[src/rtl/gate_exer_pkg.sv]
// rtl/gate_exer_pkg.sv - shared types and constants for gate_exerciser (GATE_EXER_SYNC_EN selects SYNC_DEPTH)
package gate_exer_pkg;

    typedef enum logic [1:0] {
        IDLE = 2'd0,
        RUN  = 2'd1,
        DONE = 2'd2
    } state_t;

    localparam int NUM_VECTORS = 4;

`ifdef GATE_EXER_SYNC_EN
    localparam int SYNC_DEPTH = 2;
`else
    localparam int SYNC_DEPTH = 0;
`endif

endpackage

[src/rtl/sync_2ff.sv]
// rtl/sync_2ff.sv - generic 1-bit two-stage synchroniser with asynchronous active-high reset
module sync_2ff (
    input  logic clk,
    input  logic rst,
    input  logic d,
    output logic q
);

    logic meta_q;
    logic sync_q;

    always_ff @(posedge clk or posedge rst) begin
        if (rst) begin
            meta_q <= 1'b0;
            sync_q <= 1'b0;
        end else begin
            meta_q <= d;
            sync_q <= meta_q;
        end
    end

    assign q = sync_q;

endmodule

[src/rtl/gate_exerciser.sv]
// rtl/gate_exerciser.sv - sweeps a 2-input gate through all vectors and checks y against GATE_FN
// GATE_EXER_SYNC_EN: route y_in through sync_2ff (window grows by two cycles).
module gate_exerciser
    import gate_exer_pkg::*;
#(
    parameter logic [3:0] GATE_FN       = 4'b1000,
    parameter int         SETTLE_CYCLES = 2
) (
    input  logic       clk,
    input  logic       rst,
    input  logic       start,
    input  logic       y_in,
    output logic       a_out,
    output logic       b_out,
    output logic       busy,
    output logic       done,
    output logic       pass,
    output logic [3:0] fail_vec
);

    localparam int             W      = SETTLE_CYCLES + SYNC_DEPTH;
    localparam int             CW     = $clog2(W + 1);
    localparam logic [CW-1:0]  RELOAD = CW'(W - 1);
    localparam logic [1:0]     LAST_K = 2'(NUM_VECTORS - 1);

    logic y_s;

`ifdef GATE_EXER_SYNC_EN
    sync_2ff u_sync (
        .clk (clk),
        .rst (rst),
        .d   (y_in),
        .q   (y_s)
    );
`else
    assign y_s = y_in;
`endif

    state_t          state_q, state_d;
    logic [1:0]      k_q, k_d;
    logic [CW-1:0]   cnt_q, cnt_d;
    logic            a_q, a_d;
    logic            b_q, b_d;
    logic            pass_q, pass_d;
    logic [3:0]      fail_q, fail_d;
    logic [3:0]      fail_upd;
    logic [1:0]      k_nxt;

    always_comb begin
        state_d  = state_q;
        k_d      = k_q;
        cnt_d    = cnt_q;
        a_d      = a_q;
        b_d      = b_q;
        pass_d   = pass_q;
        fail_d   = fail_q;
        fail_upd = fail_q;
        k_nxt    = k_q + 2'd1;

        case (state_q)
            IDLE: begin
                if (start) begin
                    state_d = RUN;
                    k_d     = 2'd0;
                    cnt_d   = RELOAD;
                    a_d     = 1'b0;
                    b_d     = 1'b0;
                    fail_d  = 4'b0000;
                    pass_d  = 1'b0;
                end
            end
            RUN: begin
                if (cnt_q == '0) begin
                    if (y_s != GATE_FN[k_q]) begin
                        fail_upd[k_q] = 1'b1;
                    end
                    fail_d = fail_upd;
                    if (k_q == LAST_K) begin
                        // pass must include the vector-3 result just folded in
                        state_d = DONE;
                        pass_d  = ~|fail_upd;
                        a_d     = 1'b0;
                        b_d     = 1'b0;
                    end else begin
                        k_d   = k_nxt;
                        cnt_d = RELOAD;
                        a_d   = k_nxt[1];
                        b_d   = k_nxt[0];
                    end
                end else begin
                    cnt_d = cnt_q - 1'b1;
                end
            end
            DONE: begin
                state_d = IDLE;
            end
            default: begin
                state_d = IDLE;
            end
        endcase
    end

    always_ff @(posedge clk or posedge rst) begin
        if (rst) begin
            state_q <= IDLE;
            k_q     <= 2'd0;
            cnt_q   <= '0;
            a_q     <= 1'b0;
            b_q     <= 1'b0;
            pass_q  <= 1'b0;
            fail_q  <= 4'b0000;
        end else begin
            state_q <= state_d;
            k_q     <= k_d;
            cnt_q   <= cnt_d;
            a_q     <= a_d;
            b_q     <= b_d;
            pass_q  <= pass_d;
            fail_q  <= fail_d;
        end
    end

    assign a_out    = a_q;
    assign b_out    = b_q;
    assign busy     = (state_q == RUN);
    assign done     = (state_q == DONE);
    assign pass     = pass_q;
    assign fail_vec = fail_q;

endmodule
[config.mk]
export PLATFORM = ihp-sg13g2
export DESIGN_NAME = gate_exerciser
export DESIGN_NICKNAME = d
export VERILOG_FILES = /design/src/rtl/gate_exer_pkg.sv /design/src/rtl/sync_2ff.sv /design/src/rtl/gate_exerciser.sv
export SDC_FILE = /design/constraint.sdc
export NUM_CORES = 1
export LEC_CHECK = 0
export BUFFER_PORTS_ARGS = -buffer_cell sg13g2_buf_4
export CAP_MARGIN = 40
export CORE_AREA = 20 20 83 86
export DETAILED_ROUTE_END_ITERATION = 12
export DIE_AREA = 0 0 103 106
export PLACE_DENSITY = 0.52
export SYNTH_ARGS = -nofsm -noshare
export SYNTH_HDL_FRONTEND = slang
export SYNTH_HIERARCHICAL = 1
export SYNTH_SLANG_ARGS = --single-unit
export TNS_END_PERCENT = 5
[constraint.sdc]
create_clock -name clk -period 0.8 [get_ports clk]
set_clock_uncertainty 0.05 [all_clocks]
set_input_delay 0.12 -clock clk [delete_from_list [all_inputs] [get_ports clk]]
set_output_delay 0.12 -clock clk [all_outputs]
set_load 0.01 [all_outputs]
==> run summary, run 1 <==
Post-DRT Antenna Nets - 0
Critical path launch point type - flop
Post-layout nets - 112
Area of the core - 3770 um2
Buffers & Inverters on Critical Path - 3
Worst path slowest cell - dfrbpq_1
PD cells - 1860 nW/um2
Largest net degree at the start of global routing - 9
Placed Instances - 99
Cell family with most CP delay - flip-flops
Synth Net Count - 69
Placer Congestion - 0.476
Initial antenna violation count - 0
GRT Total Usage - 0.0326
Die W - 103 um
Dominant cells by area after synthesis - dfrbpq_1 (56%), inv_1 (4.8%), a21oi_1 (4.8%)
Initial Util - 0.301
Metal3 routed WL - 1.02 mm
Leakage power - 144 nW
Bufs on Longest Clock Path - 2
Most frequent CP cell - buf_8
Final WL - 2.31 mm
CTS H-tree lvls - 1
# DRC - 0
Endpoints failing hold - 0
Status - finished with violations
DIE HEIGHT - 106 um
Critical path type - reg2out
Clock transition at path regs - 0.09 ns
Num CTS Buffers - 3
Root buffer cell - buf_2
Cell Rows - 16
Max-fanout violation count - 0
Least-Margin Pin Slew - 0.180 ns
CTS tree - built
Synth cell count leaders - dfrbpq_1 (13), inv_1 (10), a21oi_1 (6)
Max Cap Viol - 0
Final Worst Setup Slack - -0.0788 ns
Area grow syn2layout - 41.9%
Fraction of layout cells with a size suffix above 1 - 0.290
Distinct cells, synth - 24
DR vias/cell - 5.56
Max_slew headroom - 0.928
Crit path DAT - 0.71 ns
DR iter-0 viols - 40
Die area - 10900 um2
Max-slew violation count - 0
Sequential cell area fraction in the yosys report - 0.561
Hold crit path type - in2reg
Number of global-route vias before repair - 629
Worst-path fanout max - 8
DP Worst Slack - -0.0188 ns
Gate count of the mapped netlist - 65
Drt wl/cell - 21.5 um
Main synth FF type - dfrbpq_1
Yosys top cell by area - dfrbpq_1
IO Pins - 13
Cell Area, Synth - 1140 um2
Drt first pass iters - 4
Syn_area_per_cell - 17.5 um2
Fill cells - 240
Synthesized flop and latch total - 13
Final HPWL DP - 1.71 mm
Cts-stage hold buffer count - 0
Crit path cell chain - nand2b_2 -> inv_4 -> buf_8 -> buf_8
ANT cells - 0
RSZ-0062 raised after global routing - yes
Wl on Metal2 - 1.21 mm
Final Cycle Share - 1.10
Max incr delay on CP - 0.21 ns
Worst-skew pair later-pin latency - 0.18 ns
Required time of the critical path - 0.63 ns
Tapcells - 0
Grt total ovfl - 0
DR WL Metal4 - 76 um
Vias - 595
Yosys warns - 3
# port buffers - 12
Max frequency - 1140 MHz
Crit end category - output pin
Non-filler cells, final - 107
Min Tclk post-route - 0.879 ns
Failing checks - setup timing
Most numerous cell in the Yosys netlist - dfrbpq_1
Final setup fails - 14
Synth top area share - 0.561
Max IR drop VDD - 15.3 mV
First-pass GRT wire length - 3.83 mm
CTS Sinks - 13
[cells by family after synthesis]
| family | Yosys count | synth area share |
|---|---|---|
| and+or+nand+nor | 26 | 0.230 |
| DFF | 13 | 0.561 |
| AOI/OAI and AO/OA | 12 | 0.107 |
| buffers and inverters | 11 | 0.0575 |
| muxes | 2 | 0.0320 |
| xor gates and xnor gates | 1 | 0.0128 |
[through the flow]
step	area (um2)	power, W	hold slack [ns]	utilization	setup TNS, ns
detailed placement	1480	0.00257	0.250	0.392	-0.0767
finish	1610	0.00300	0.0772	0.427	-0.472
CTS	1610	0.00299	0.0770	0.426	-0.401
floorplan	1140	0.00199	0.184	-	-0.0250
global route	1610	0.00321	0.0890	0.427	-1.44
global placement	1480	0.00256	0.245	0.392	-0.0735
[metal layers]
metal | global-route usage | part of all wire
Metal5 | 0 | 0
Metal4 | 0 | 0.033
Metal3 | 0.0510 | 0.44
Metal2 | 0.0841 | 0.53
[timing repair]
item                                    4_1_cts  5_1_grt
gates resized for setup                      10        1
setup buffers                                 4        0
pin swaps                                    10        1
endpoints found under the setup margin       12       15
[worst reg2reg max path, stage delays in order, from the launching register on]
cell and delay [ns]:
dfrbpq_1 0.21, nand2b_2 0.13, inv_4 0.06, buf_1 0.07, buf_1 0.06, nand4_1 0.08
a21oi_1 0.08
[state kept, by name, summed over array words and instances, names as in the netlist]
name      count
pass          1
k_q           2
fail_vec      4
cnt_q         2
a_out         1
b_out         1
state_q       2
[path summary, 6_finish.rpt]
path,startpoint,end,slack (ns),cells past startpoint
worst max-delay path,state_q[1],busy,-0.08,4
worst min-delay path,y_in,fail_vec[2],0.08,3
worst max register to register,state_q[1],fail_vec[3],-0.05,6
worst min register to register,fail_vec[1],fail_vec[1],0.28,2
max in group asynchronous,rst,k_q[1],0.40,3
min in group asynchronous,rst,state_q[0],0.25,3
[cells in the final DEF (no fill, tap or decap), drive strengths merged]
master | synthesis | layout
a21oi | 6 | 6
and2 | 3 | 3
a221oi | 1 | 1
nor2b | 4 | 4
o21ai | 2 | 2
or2 | 1 | 1
inv | 11 | 12
dfrbpq | 13 | 13
nor3 | 1 | 1
nor2 | 4 | 4
or3 | 1 | 1
nand4 | 4 | 4
nand3 | 1 | 1
nand2 | 1 | 1
mux2 | 2 | 2
nand3b | 2 | 2
nand2b | 1 | 1
xnor2 | 1 | 1
a22oi | 2 | 2
buf | 0 | 41
and3 | 1 | 1
a21o | 1 | 1
nor4 | 2 | 2
[area by class of cell]
type                    instances  area, um2  area share
repair buffers                 38        423       0.262
inverters                      11       67.1      0.0417
clock buffers                   3       27.2      0.0169
clock inverters                 1       5.44     0.00338
multi-input cells              41        448       0.278
flip-flops and latches         13        640       0.398
[power by group]
group          internal, W  switching (W)  total [W]
clock network    0.0000795       0.000138   0.000218
registers          0.00126       0.000115    0.00137
logic             0.000792       0.000611    0.00140
Power figures use the tool's default switching activity.
==> run 2, diff against run 1 <==
- TNS_END_PERCENT: 5 -> 20
==> run 2 against run 1 <==
Flip-flop and latch count did not move. Largest power group unchanged. Critical path depth unchanged. The run still ends with setup timing unresolved. Critical endpoint unchanged. Cell count unchanged.
==> run summary, run 2 (synthesized netlist as in run 1, its figures left out) <==
DIE HEIGHT - 106 um (unchanged)
Num CTS Buffers - 3 (unchanged)
Least-Margin Pin Slew - 0.177 ns (-0.00328 ns)
Placer Congestion - 0.476 (unchanged)
Max frequency - 1140 MHz (+0.13%)
Final setup fails - 14 (unchanged)
Failing checks - setup timing
Crit path cell chain - nand2b_2 -> inv_4 -> buf_8 -> buf_8
Most frequent cells in the layout - buf_1 (19), dfrbpq_1 (11), inv_1 (10), buf_4 (10), buf_2 (8)
Crit end category - output pin
Setup TNS - -0.400 ns (+0.0721 ns)
Crit path DAT - 0.71 ns (about the same)
Grt total ovfl - 0 (unchanged)
Worst-skew pair later-pin latency - 0.18 ns (about the same)
Tapcells - 0 (unchanged)
Most frequent CP cell - buf_8
Largest register FFs - 4 (unchanged)
Area of the core - 3770 um2 (unchanged)
Post-DRT Antenna Nets - 0 (unchanged)
# port buffers - 12 (unchanged)
DR iter-0 viols - 35 (-13%)
DR WL Metal4 - 42 um (-45%)
Commonest non-fill, non-tap cell in the layout - buf_1
Final WL - 2.31 mm (+0.35%)
# DRC - 0 (unchanged)
ANT cells - 0 (unchanged)
Largest net degree at the start of global routing - 9 (unchanged)
Initial antenna violation count - 0 (unchanged)
Initial Util - 0.301 (unchanged)
Metal3 routed WL - 1.03 mm (+1.7%)
CTS Sinks - 13 (unchanged)
IO Pins - 13 (unchanged)
Bufs on Longest Clock Path - 2 (unchanged)
RSZ-0062 raised after global routing - yes
Cell Rows - 16 (unchanged)
Post-layout nets - 112 (unchanged)
Max-fanout violation count - 0 (unchanged)
Clock transition at path regs - 0.08 ns (about the same)
Fill cells - 242 (+0.83%)
Final Worst Setup Slack - -0.0777 ns (+0.00114 ns)
Max IR drop VDD - 15.2 mV (-0.72%)
Leakage power - 143 nW (-0.29%)
Number of global-route vias before repair - 635 (+0.95%)
Status - finished with violations
Hold crit path type - in2reg
DP Worst Slack - -0.0188 ns (unchanged)
Worst path slowest cell - dfrbpq_1
Final Cycle Share - 1.10 (-0.00143)
Max_slew headroom - 0.929 (+0.00131)
Area grow syn2layout - 41.9% (unchanged)
Die area - 10900 um2 (unchanged)
Root buffer cell - buf_2
Wl on Metal2 - 1.24 mm (+2.1%)
Worst-path fanout max - 8 (unchanged)
First-pass GRT wire length - 3.87 mm (+0.94%)
Min Tclk post-route - 0.878 ns (-0.00114 ns)
Critical path type - reg2out
GRT Total Usage - 0.0328 (+0.000289)
Max-slew violation count - 0 (unchanged)
CTS tree - built
Drt wl/cell - 21.6 um (+0.35%)
Vias - 601 (+1.0%)
CTS H-tree lvls - 1 (unchanged)
DR vias/cell - 5.62 (+1.0%)
Max incr delay on CP - 0.21 ns (about the same)
Die W - 103 um (unchanged)
Fraction of layout cells with a size suffix above 1 - 0.290 (unchanged)
Required time of the critical path - 0.63 ns (about the same)
Final HPWL DP - 1.71 mm (unchanged)
Drt first pass iters - 4 (unchanged)
Final core occ - 0.427 (unchanged)
Endpoints failing hold - 0 (unchanged)
PD cells - 1860 nW/um2 (about the same)
Critical path launch point type - flop
Max Cap Viol - 0 (unchanged)
==> run 2: critical path, delay by kind of cell, from the launching register on <==
family	cells	cell delay [ns]
buf+inv	3	0.20
flops	1	0.21
simple gates	1	0.13
==> run 2: routing by layer <==
metal | track usage | vias to the layer above | part of all wire
Metal3 | 0.0510 | 13 | 0.45
Metal1 | - | 318 | -
Metal5 | 0 | - | 0
Metal4 | 0 | 0 | 0.018
Metal2 | 0.0855 | 270 | 0.53
==> run 2: metrics by stage <==
step	hold WS (ns)	std cells	power [W]	instance area (um2)
floorplan	0.184	65	0.00199	1140
global placement	0.245	99	0.00256	1480
detailed placement	0.250	99	0.00257	1480
CTS	0.0770	108	0.00300	1620
global route	0.0890	107	0.00321	1610
finish	0.0830	107	0.00300	1610
==> run 2: worst paths after layout <==
check / start / endpoint / slack (ns) / cells past startpoint
min in group asynchronous: rst / state_q[0] / 0.25 / 3
min reg2reg: fail_vec[3] / fail_vec[3] / 0.28 / 2
max: state_q[1] / busy / -0.08 / 4
max reg2reg: state_q[1] / pass / -0.05 / 4
min: y_in / fail_vec[2] / 0.08 / 3
max in group asynchronous: rst / k_q[1] / 0.40 / 3
==> run 2: layout make-up <==
type                       count  area, um2  share of cell area
clock buffer                   3       27.2              0.0169
timing repair buffer          38        423               0.262
clock inverter                 1       5.44             0.00338
multi-input combinational     41        448               0.278
sequential                    13        640               0.398
inverter                      11       67.1              0.0417
==> run 2: what timing repair did <==
item,4_1_cts,5_1_grt
gates resized for setup,10,1
pin swaps,10,1
setup buffers,5,0
endpoints found under the setup margin,12,15
hold buffers,0,0
==> run 2: power breakdown <==
| part | internal (W) | total, W | switching, W |
|---|---|---|---|
| combinational | 0.000791 | 0.00140 | 0.000613 |
| clock | 0.0000794 | 0.000215 | 0.000135 |
| sequential | 0.00126 | 0.00138 | 0.000118 |
